**src/rtl/dct2_2d_sequencer.sv**
```systemverilog
// dct2_2d_sequencer: vertical pass, drain, horizontal pass and drain for one WxH block; write side is a LAT-deep delay of the read side.
// Optional macro DCT2_2D_SEQ_OVERLAP_EN lets the next block start on the last HPASS cycle or during HDRAIN.
`default_nettype none

module dct2_2d_sequencer #(
  parameter int SIZE_BITS = 2,
  parameter int LAT       = 3,
  localparam int IDX_W    = 2 + 2**SIZE_BITS - 1
) (
  input  logic                 clk,
  input  logic                 reset,
  input  logic                 start,
  input  logic [SIZE_BITS-1:0] size_w,
  input  logic [SIZE_BITS-1:0] size_h,
  output logic                 ready,
  output logic                 enable,
  output logic                 read,
  output logic                 direction,
  output logic [SIZE_BITS-1:0] n_rd,
  output logic [IDX_W-1:0]     idx_rd,
  output logic                 write,
  output logic                 dir_wr,
  output logic [SIZE_BITS-1:0] n_wr,
  output logic [IDX_W-1:0]     idx_wr,
  output logic                 done
);

  typedef enum logic [2:0] {
    IDLE   = 3'd0,
    VPASS  = 3'd1,
    VDRAIN = 3'd2,
    HPASS  = 3'd3,
    HDRAIN = 3'd4
  } state_t;

  localparam int CW = $clog2(LAT) + 1;
  localparam int EW = 3 + SIZE_BITS + IDX_W;

  state_t               state;
  logic [SIZE_BITS-1:0] code_w, code_h;
  logic [CW-1:0]        drain_cnt;
  logic [IDX_W-1:0]     w_last, h_last;
  logic                 accept, last_h, drain_end, any_valid;
  logic [EW-1:0]        line_in;
  logic [EW-1:0]        line [LAT];

  // 4<<code - 1, computed modulo 2**IDX_W so the 32-point case yields 31.
  assign w_last    = (IDX_W'(4) << code_w) - IDX_W'(1);
  assign h_last    = (IDX_W'(4) << code_h) - IDX_W'(1);
  assign drain_end = (drain_cnt == CW'(LAT - 1));
  assign last_h    = (state == HPASS) && (idx_rd == h_last);

`ifdef DCT2_2D_SEQ_OVERLAP_EN
  assign ready = (state == IDLE) || (state == HDRAIN) || last_h;
`else
  assign ready = (state == IDLE);
`endif

  assign accept = start & ready;

  always_ff @(posedge clk) begin
    if (reset) begin
      state     <= IDLE;
      read      <= 1'b0;
      direction <= 1'b0;
      n_rd      <= '0;
      idx_rd    <= '0;
      code_w    <= '0;
      code_h    <= '0;
      drain_cnt <= '0;
    end else if (accept) begin
      state     <= VPASS;
      read      <= 1'b1;
      direction <= 1'b1;
      n_rd      <= size_h;
      idx_rd    <= '0;
      code_w    <= size_w;
      code_h    <= size_h;
    end else begin
      case (state)
        VPASS: begin
          if (idx_rd == w_last) begin
            state     <= VDRAIN;
            read      <= 1'b0;
            drain_cnt <= '0;
          end else begin
            idx_rd <= idx_rd + IDX_W'(1);
          end
        end
        VDRAIN: begin
          if (drain_end) begin
            state     <= HPASS;
            read      <= 1'b1;
            direction <= 1'b0;
            n_rd      <= code_w;
            idx_rd    <= '0;
          end else begin
            drain_cnt <= drain_cnt + CW'(1);
          end
        end
        HPASS: begin
          if (idx_rd == h_last) begin
            state     <= HDRAIN;
            read      <= 1'b0;
            drain_cnt <= '0;
          end else begin
            idx_rd <= idx_rd + IDX_W'(1);
          end
        end
        HDRAIN: begin
          if (drain_end) state <= IDLE;
          else           drain_cnt <= drain_cnt + CW'(1);
        end
        default: state <= IDLE;
      endcase
    end
  end

  // Write side: read-side fields delayed by exactly LAT cycles.
  assign line_in = {read, direction, n_rd, idx_rd, last_h};

  always_ff @(posedge clk) begin
    if (reset) begin
      for (int i = 0; i < LAT; i++) line[i] <= '0;
    end else begin
      line[0] <= line_in;
      for (int i = 1; i < LAT; i++) line[i] <= line[i-1];
    end
  end

  assign {write, dir_wr, n_wr, idx_wr, done} = line[LAT-1];

  always_comb begin
    any_valid = 1'b0;
    for (int i = 0; i < LAT; i++) any_valid = any_valid | line[i][EW-1];
  end

  assign enable = (state != IDLE) || any_valid;

endmodule

`default_nettype wire

```
**config.mk**
```make
export PLATFORM = ihp-sg13g2
export DESIGN_NAME = dct2_2d_sequencer
export DESIGN_NICKNAME = d
export VERILOG_FILES = /design/src/rtl/dct2_2d_sequencer.sv
export SDC_FILE = /design/constraint.sdc
export NUM_CORES = 1
export LEC_CHECK = 0
export ABC_AREA = 1
export BUFFER_PORTS_ARGS = -buffer_cell sg13g2_buf_4
export CAP_MARGIN = 20
export CORE_MARGIN = 20
export CORE_UTILIZATION = 45
export CTS_BUF_LIST = sg13g2_buf_2
export DETAILED_ROUTE_END_ITERATION = 16
export GPL_ROUTABILITY_DRIVEN = 1
export PLACE_DENSITY = 0.76
export SYNTH_ARGS = -nofsm -noshare
export SYNTH_HDL_FRONTEND = slang
export SYNTH_SLANG_ARGS = --single-unit
```
**constraint.sdc**
```tcl
create_clock -name clk -period 1.1 [get_ports clk]
set_input_delay 0.22 -clock clk [delete_from_list [all_inputs] [get_ports clk]]
set_output_delay 0.22 -clock clk [all_outputs]
set_load 0.03 [all_outputs]
```
==> metrics, run 1 <==
Final Max Tran Viols 0; FP Rows 24; WP depth 9; top-count cell post-synth dfrbpq_1; DR iter-0 viols 66; Worst Hold Class in -> reg; Leak around 230 nW; Area Growth Syn to Fin 28.25%; H-tree Lvls 3; max-fanout violation count 0; Total Power 4.497 mW; Seq pwr share around three fifths; Crit-path slowest cell dfrbpq_2; Commonest cells post-synth dfrbpq_1 (49), nor2_1 (35), nor2b_1 (28); First-pass DRT Iterations 4; WL final ~5600 um; CTS tree built; Worst Setup SP code_h[1]$_SDFFE_PP0P_; DR vias 1544; Setup Slack @ Placement -0.005037 ns; crit end category register; # DRC 0; I/O Buffers 27; Cells after Synth 233; top_reg_cell synth dfrbpq_1; Clock Skew 0.01159 ns; DIE AREA between 15000 and 20000 um2; Int Pwr 3.383 mW; DRT antenna net count 0; post-DP HPWL about 4300 um; share of layout cells above drive strength 1 a little over a quarter; largest area contributor in the netlist dfrbpq_1; Avg Cell Area, Syn ~17 um2; routed length per placed instance roughly 17 um; Clock Latency Late Sink 0.26 ns; vias in the first global route around 1600; Final Cycle Share 101.9%; Setup WS post-layout -0.02136 ns; Die X-Extent around 130 um; initial antenna violation count 0; RSZ-0062 raised after global routing yes; Die Y around 130 um; final setup fails 1; Clock transition at path regs 0.07 ns; VDD IR max 9.150 mV; Crit path top cell by count nand2_2; crit-path leading delay family simple AND/OR/NAND/NOR gates; Clock power frac 12.3%; nets@finish 337; Netlist cell types 22; largest net degree at the start of global routing 9; root buffer cell buf_2; top cells by area, synth dfrbpq_1 (61%), nor2_1 (6.5%), nor2b_1 (6.5%); status finished, violations left; total CTS buffers 9; dpl cell area around 4700 um2; top cell type's share of synthesized area between 60% and 70%; Slew headroom approximately nine tenths; WP data arrival roughly 1.3 ns; TritonCTS Sinks slightly below 50; CP Max Fanout 5; yosys warns 2; I/O pin total 28; ANT cells 0; core area 8448 um2; Gate power share 27.2%; GRT overflow 0; crit path time final 1.121 ns; Slew @ Worst Pin 0.2257 ns; CP startpoint kind register; setup TNS -0.02136 ns; critical path cell sequence xor2_1 > nor2_1 > nand3_1 > nand2_1 > nand2_2 > nor2b_2 > nand2_2 > nand2_2 > nor2b_1; Fmax about 0.89 GHz; fin area 5040 um2; R2R setup slack -0.02 ns; R2R Path Start code_h[1]$_SDFFE_PP0P_; Finished Core Util between 50% and 60%; crit path kind reg -> reg; sequential-to-total area share from yosys stat between 60% and 70%; Sw Pwr about 1.1 mW; Buf/Inv on CP 0; Cell Area, Synth between 3000 and 4000 um2; Initial Utilization 46.52%; flops & latches, synth ~50; violated checks negative setup slack; routability congestion estimate about 0.48; Worst Setup EP state[1]$_SDFFE_PP0P_; Vias per Instance about 4.6; Max stage delay on crit path ~0.23 ns; r2r worst-path depth 9; clk buf depth 2; pwr dens just under 900 nW/um2; Total GRT Usage ~4.7%; Worst R2R End state[1]$_SDFFE_PP0P_; Net Sw Frac between 20 and 25%; final hold viol count 0; MaxCap Viol Count 0; Critical Path RT around 1.2 ns; num tapcells 0; first-pass GRT wire length 9050 um
-- area by class of cell --
class                           instances  area (um2)
Inverter                               27       165.1
Tie cell                               49       355.6
Multi-Input combinational cell        145        1364
Sequential cell                        49        2417
Clock buffer                            9       81.65
Fill cell                             488        3407
Timing Repair Buffer                   49       618.7
Clock inverter                          7       38.10
-- layer usage --
| layer | track usage, % | share of wire, % | wire (um) |
|---|---|---|---|
| Metal4 | 0 | 1.3 | 76 |
| Metal3 | 6.814 | 42 | 2357 |
| Metal5 | 0 | 0 | 0 |
| Metal2 | 12.57 | 57 | 3211 |
-- power by group through the flow --
stage / combinational, mW / sequential [mW] / clock (mW)
after detailed placement: 0.973 / 2.76 / 0
after global placement: 0.963 / 2.76 / 0
after floorplan: 0.619 / 2.80 / 0
final: 1.22 / 2.72 / 0.552
after CTS: 1.02 / 2.71 / 0.579
after global routing: 1.33 / 2.73 / 0.631
-- layout by cell type (no fill, tap or decap), types with 9 or more instances in the layout --
cell type and instances:
nand2_2 10, buf_2 10, dfrbpq_1 40, a21oi_1 13
tiehi 49, nand2_1 18, buf_4 27, inv_1 26
o21ai_1 9, nor2b_1 25, dfrbpq_2 9, nor2_1 32
buf_1 17
-- timing repair --
action / 4_1_cts / 5_1_grt
endpoints found under the setup margin: 8 / 15
hold buffers: 0 / 0
pin swaps: 3 / 11
setup buffers: 3 / 3
resized for setup: 10 / 25
-- worst reg2reg max path: stages, from the launching register on --
cell	delay [ns]
dfrbpq_2	0.23
xor2_1	0.11
nor2_1	0.07
nand3_1	0.14
nand2_1	0.08
nand2_2	0.08
nor2b_2	0.11
nand2_2	0.07
nand2_2	0.03
nor2b_1	0.09
-- through the flow --
stage / hold slack [ns] / std cells
3_3_place_gp: 0.2478 / 314
4_1_cts: 0.1207 / 332
5_1_grt: 0.1254 / 335
2_1_floorplan: 0.2464 / 281
6_report: 0.1326 / 335
3_5_place_dp: 0.2480 / 314
-- registers in the layout, summed over array words and instances, names as in the netlist --
signal / cells
read: 1
code_w: 2
line: 30
drain_cnt: 3
code_h: 2
n_rd: 2
state: 3
idx_rd: 5
direction: 1
-- worst min path at each step --
stage / to / from / cells past startpoint / slack, ns
after global routing: code_w[0]$_SDFFE_PP0P_ / size_w[0] / 3 / 0.13
after global placement: line[0][18]$_SDFF_PP0_ / line[0][8]$_SDFF_PP0_ / 1 / 0.25
after CTS: code_w[0]$_SDFFE_PP0P_ / size_w[0] / 3 / 0.12
final: code_w[0]$_SDFFE_PP0P_ / size_w[0] / 3 / 0.13
after detailed placement: line[0][12]$_SDFF_PP0_ / line[0][2]$_SDFF_PP0_ / 1 / 0.25
after floorplan: line[0][10]$_SDFF_PP0_ / line[0][0]$_SDFF_PP0_ / 1 / 0.25
-- cells by family (layout without fill, tap and decap cells) --
| group | count (synthesis) | count (layout) | share of synthesized area [%] |
|---|---|---|---|
| buffers and inverters | 38 | 92 | 6.187 |
| DFF | 49 | 49 | 61.08 |
| and+or+nand+nor | 115 | 115 | 24.93 |
| xor gates and xnor gates | 5 | 5 | 1.847 |
| AOI/OAI and AO/OA | 25 | 25 | 5.771 |
| other | 1 | 49 | 0.1847 |
No activity file was read; power rests on OpenSTA's default activity.
==> inputs of run 2 (changes only) <==
Settings changed: SETUP_SLACK_MARGIN set to 0.05.
Clock period 1.1 ns to 1.05 ns, I/O delays scaled along.
==> run 2 against run 1 <==
Effect of this change: register-to-register slack worse by 0.02 ns; die area unchanged; the flow still finishes with violations (negative setup slack); core utilization up 1.5 points; critical path type unchanged; cell area up 2.6%; non-clock buffer count up 13; largest power group unchanged; sequential power up 5%; clock power up 4.0%; sequential share of layout area down 1.1 points; maximum frequency up 2.6%; first-iteration DRC count up 12%; hold slack worse by 0.024 ns.
==> metrics, run 2 (synthesis gave the netlist of run 1 again) <==
status finished, violations left; violated checks negative setup slack; I/O Buffers 27; final hold viol count 0; DIE AREA around 18000 um2; initial antenna violation count 0; Clock Skew approximately 0.011 ns; total CTS buffers 9; Total Power ~4.7 mW; R2R setup slack -0.04 ns; Top reg by flops line; Leak between 200 and 250 nW; WL final slightly above 6000 um; Total GRT Usage between 4 and 5%; # DRC 0; commonest cells after routing, fill and taps aside tiehi (49), dfrbpq_1 (36), buf_1 (28); RSZ-0062 raised after global routing yes; WP depth 10; DR vias 1578; clk buf depth 2; I/O pin total 28; first-pass GRT wire length about 9500 um; pwr dens ~910 nW/um2; FP Rows 24; Final Max Tran Viols 0; routability congestion estimate 0.4694; largest net degree at the start of global routing 9; biggest registers after layout line x30, idx_rd x5; Setup Slack @ Placement -0.04407 ns; crit path time final approximately 1.1 ns; crit-path leading delay family simple AND/OR/NAND/NOR gates; Max stage delay on crit path roughly 0.23 ns; H-tree Lvls 3; GRT overflow 0; Initial Utilization 46.52%; smallest hold slack 0.1084 ns; CP Max Fanout 5; Critical Path RT around 1.2 ns; VDD IR max about 8.7 mV; vias in the first global route around 1600; routed length per placed instance ~17 um; Vias per Instance ~4.5; Hold Buf Count CTS 0; share of layout cells above drive strength 1 30.46%; MaxCap Viol Count 0; max-fanout violation count 0; r2r worst-path depth 10; Setup WS post-layout -0.04248 ns; TritonCTS Sinks between 40 and 50; Slew headroom just over 90%; final setup fails 6; CTS tree built; crit end category register; WP data arrival 1.23 ns; Clock transition at path regs 0.07 ns; root buffer cell buf_2; Crit-path slowest cell dfrbpq_2; core area 8448 um2; DRT antenna net count 0; Slew @ Worst Pin about 0.16 ns; Buf/Inv on CP 2; Final Cycle Share 104.0%; Worst Hold Class in -> reg; commonest non-fill, non-tap cell in the layout tiehi; Clock Latency Late Sink 0.26 ns; Area Growth Syn to Fin 31.53%; post-DP HPWL 4535 um; Largest register FFs 30; CP startpoint kind register; Min-Delay Path Depth 2; DR iter-0 viols between 70 and 80; Die Y 133.5 um; ANT cells 0; crit path kind reg -> reg; critical path cell sequence xor2_1 > nor2_1 > nand3_1 > nand2_1 > nand2_2 > inv_2 > nand2_2 > buf_1 > nand2_1 > a21oi_1; Fmax 0.9153 GHz; nets@finish 350; num tapcells 0; Die X-Extent approximately 130 um; First-pass DRT Iterations 4
run 2: cell types whose count changed in the layout (fill, tap and decap cells not counted), sizes merged:
cell | previous run | this run
buf | 58 | 71
run 2: power by group:
group / internal (mW) / total, mW / switching (mW)
logic: 0.576 / 1.28 / 0.700
registers: 2.77 / 2.86 / 0.0891
clock network: 0.190 / 0.574 / 0.384
total: 3.54 / 4.71 / 1.17
run 2: path summary, 6_finish.rpt:
path / from / endpoint
max: code_h[1]$_SDFFE_PP0P_ / drain_cnt[2]$_SDFFE_PP0P_
min: reset / line[0][28]$_SDFF_PP0_
max reg2reg: code_h[1]$_SDFFE_PP0P_ / drain_cnt[2]$_SDFFE_PP0P_
min reg2reg: line[0][10]$_SDFF_PP0_ / line[0][20]$_SDFF_PP0_
run 2: routing by layer:
| metal | vias to the layer above | wire length [um] | global-route usage (%) |
|---|---|---|---|
| Metal5 | - | 6 | 0 |
| Metal4 | 2 | 138 | 0 |
| Metal3 | 23 | 2265 | 6.774 |
| Metal2 | 622 | 3654 | 13.32 |
| Metal1 | 931 | - | - |
run 2: what timing repair did:
action                                  4_1_cts  5_1_grt
endpoints found under the setup margin       15       23
pin swaps                                     5       13
setup buffers                                 7       12
resized for setup                            15       32
run 2: cell type report:
| cell class | count | area [um2] |
|---|---|---|
| fill | 460 | 3279 |
| sequential | 49 | 2424 |
| multi-input combinational | 145 | 1393 |
| timing repair buffer | 62 | 696.7 |
| tie | 49 | 355.6 |
| inverter | 27 | 179.6 |
| clock buffer | 9 | 81.65 |
| clock inverter | 7 | 38.10 |
run 2: per-stage QoR:
stage / instance area [um2] / utilization (%) / TNS [ns] / instances
3_3_place_gp: 4736 / 56.06 / -0.01988 / 314
4_1_cts: 4964 / 58.76 / -0.04370 / 337
3_5_place_dp: 4736 / 56.06 / -0.1062 / 314
2_1_floorplan: 4298 / - / 0 / 281
5_1_grt: 5169 / 61.19 / -0.9862 / 348
6_report: 5169 / 61.19 / -0.1313 / 348
==> inputs of run 3 (changes only) <==
Settings changed: PLACE_DENSITY 0.76 to 0.69, SKIP_LAST_GASP set to 1.
==> run 3 against run 2 <==
Effect of this change: the flow still finishes with violations (negative setup slack); maximum frequency down 4.9%; sequential power about the same; critical endpoint is now drain_cnt[1]$_SDFFE_PP0P_; core utilization hardly changed; flip-flop and latch count is the same; hold slack got worse by 0.0056 ns; cell count is 0.86% higher; sequential share of layout area is 0.068 points lower; highest routed layer is now Metal4; register-to-register slack got worse by 0.06 ns; die area is the same; critical path type unchanged; global-route usage up 0.33 points; routed wire length is 4.4% higher; first-iteration DRC count grew 9.5%.
==> metrics, run 3 (synthesis gave the netlist of run 1 again) <==
status finished, violations left; violated checks negative setup slack; initial antenna violation count 0; clk buf depth 2; DRT antenna net count 0; WL final 6334 um; FP Rows 24; setup TNS -0.5022 ns; I/O Buffers 27; VDD IR max 12.80 mV; Final Cycle Share 109.4%; biggest registers after layout line x30, idx_rd x5; Worst R2R End drain_cnt[1]$_SDFFE_PP0P_; Fmax ~0.87 GHz; crit end category register; CTS tree built; final hold viol count 0; Top reg by flops line; Largest register FFs 30; WP data arrival 1.29 ns; TritonCTS Sinks roughly 50; commonest non-fill, non-tap cell in the layout tiehi; Critical Path RT ~1.2 ns; Area Growth Syn to Fin 31.63%; Vias per Instance about 4.6; GRT overflow 0; first-pass GRT wire length ~9900 um; Slew @ Worst Pin roughly 0.16 ns; First-pass DRT Iterations 4; share of layout cells above drive strength 1 between 20% and 30%; RSZ-0062 raised after global routing yes; routed length per placed instance ~18 um; vias in the first global route about 1600; Min-Delay Path Depth 3; Clock Skew about 0.014 ns; Hold Crit Start size_w[1]; Total Power roughly 4.8 mW; DR iter-0 viols between 80 and 90; CP Max Fanout 5; # DRC 0; post-DP HPWL approximately 4500 um; H-tree Lvls 3; fin area 5173 um2; ANT cells 0; core area roughly 8400 um2; Clock transition at path regs approximately 0.09 ns; dpl cell area 4772 um2; Die X-Extent approximately 130 um; final setup fails 11; Clock Latency Late Sink between 0.2 and 0.3 ns; Layout Cells excl Fill ~350; commonest cells after routing, fill and taps aside tiehi (49), dfrbpq_1 (37), buf_1 (29); DR vias approximately 1600; R2R Path Start code_h[1]$_SDFFE_PP0P_; Initial Utilization 46.52%; routability congestion estimate 0.4780; crit path kind reg -> reg; R2R setup slack -0.1 ns; CP startpoint kind register; Setup WS post-layout -0.09841 ns; largest net degree at the start of global routing 9; Leak ~230 nW; root buffer cell buf_2; MaxCap Viol Count 0; Worst Hold Class in -> reg; worst hold endpoint code_w[1]$_SDFFE_PP0P_; Setup Slack @ Placement -0.05366 ns; total CTS buffers 9; num tapcells 0; Total GRT Usage a little over 5%; I/O pin total 28; nets@finish approximately 350; Final Max Tran Viols 0; pwr dens roughly 930 nW/um2; DP Cell Count 319; crit path time final about 1.1 ns; Slew headroom 93.72%; r2r worst-path depth 10; Die Y approximately 130 um; max-fanout violation count 0; DIE AREA about 18000 um2
-- run 3: cell types whose count changed in the layout (fill, tap and decap cells not counted), moves of 2 or more --
cell     change
a21oi_1      +4
a21oi_2      -4
buf_2        +2
nand2_1      -2
nand2_2      +2
nor2_1       +2
nor2_2       -2
-- run 3: metal layers --
metal,wire (um),up-vias,GRT usage [%]
Metal5,0,-,0
Metal3,2608,36,7.695
Metal1,-,934,-
Metal4,182,0,0
Metal2,3544,661,13.62
-- run 3: how the worst max path moves through the flow --
stage	endpoint	slack, ns	from	cells after the start
after floorplan	n_rd[0]$_SDFFE_PP0P_	0.04	state[1]$_SDFFE_PP0P_	7
after global placement	state[2]$_SDFFE_PP0P_	-0.0006	state[2]$_SDFFE_PP0P_	6
after detailed placement	read$_SDFFE_PP0P_	-0.05	code_w[1]$_SDFFE_PP0P_	10
final	drain_cnt[1]$_SDFFE_PP0P_	-0.1	code_h[1]$_SDFFE_PP0P_	10
after CTS	enable	-0.03	state[0]$_SDFFE_PP0P_	4
after global routing	drain_cnt[1]$_SDFFE_PP0P_	-0.18	code_h[1]$_SDFFE_PP0P_	11
-- run 3: worst max-delay path: stages (launching register included) --
cell      delay (ns)
dfrbpq_2        0.23
xor2_1          0.11
nor2_1          0.06
nand3_1         0.16
nand2_2         0.06
nand2_2         0.09
inv_2           0.06
nand2_2         0.07
nor2_2          0.08
nor2_1          0.04
nor2_1          0.05
-- run 3: what timing repair did --
item | in CTS | in global routing
hold buffers | 0 | 0
pin swaps | 8 | 8
setup buffers | 7 | 11
setup endpoints to repair | 14 | 21
gates resized for setup | 13 | 28
-- run 3: final cells by class --
| class | count | area, um2 |
|---|---|---|
| clock buffer | 9 | 81.65 |
| clock inverter | 7 | 38.10 |
| fill | 466 | 3275 |
| inverter | 27 | 174.2 |
| multi-input combinational | 145 | 1379 |
| sequential | 49 | 2422 |
| tie | 49 | 355.6 |
| timing repair buffer | 65 | 722.1 |
-- run 3: through the flow --
| step | utilization [%] | hold slack (ns) |
|---|---|---|
| final | 61.23 | 0.1028 |
| after global placement | 56.49 | 0.2472 |
| after global routing | 61.23 | 0.06957 |
| after CTS | 59.39 | 0.09628 |
| after detailed placement | 56.49 | 0.2478 |
| after floorplan | - | 0.2464 |
-- run 3: report_power, final --
part | switching [mW] | total (mW) | internal (mW)
registers | 0.0766 | 2.84 | 2.77
logic | 0.739 | 1.36 | 0.622
clock network | 0.410 | 0.601 | 0.191
total | 1.23 | 4.80 | 3.58
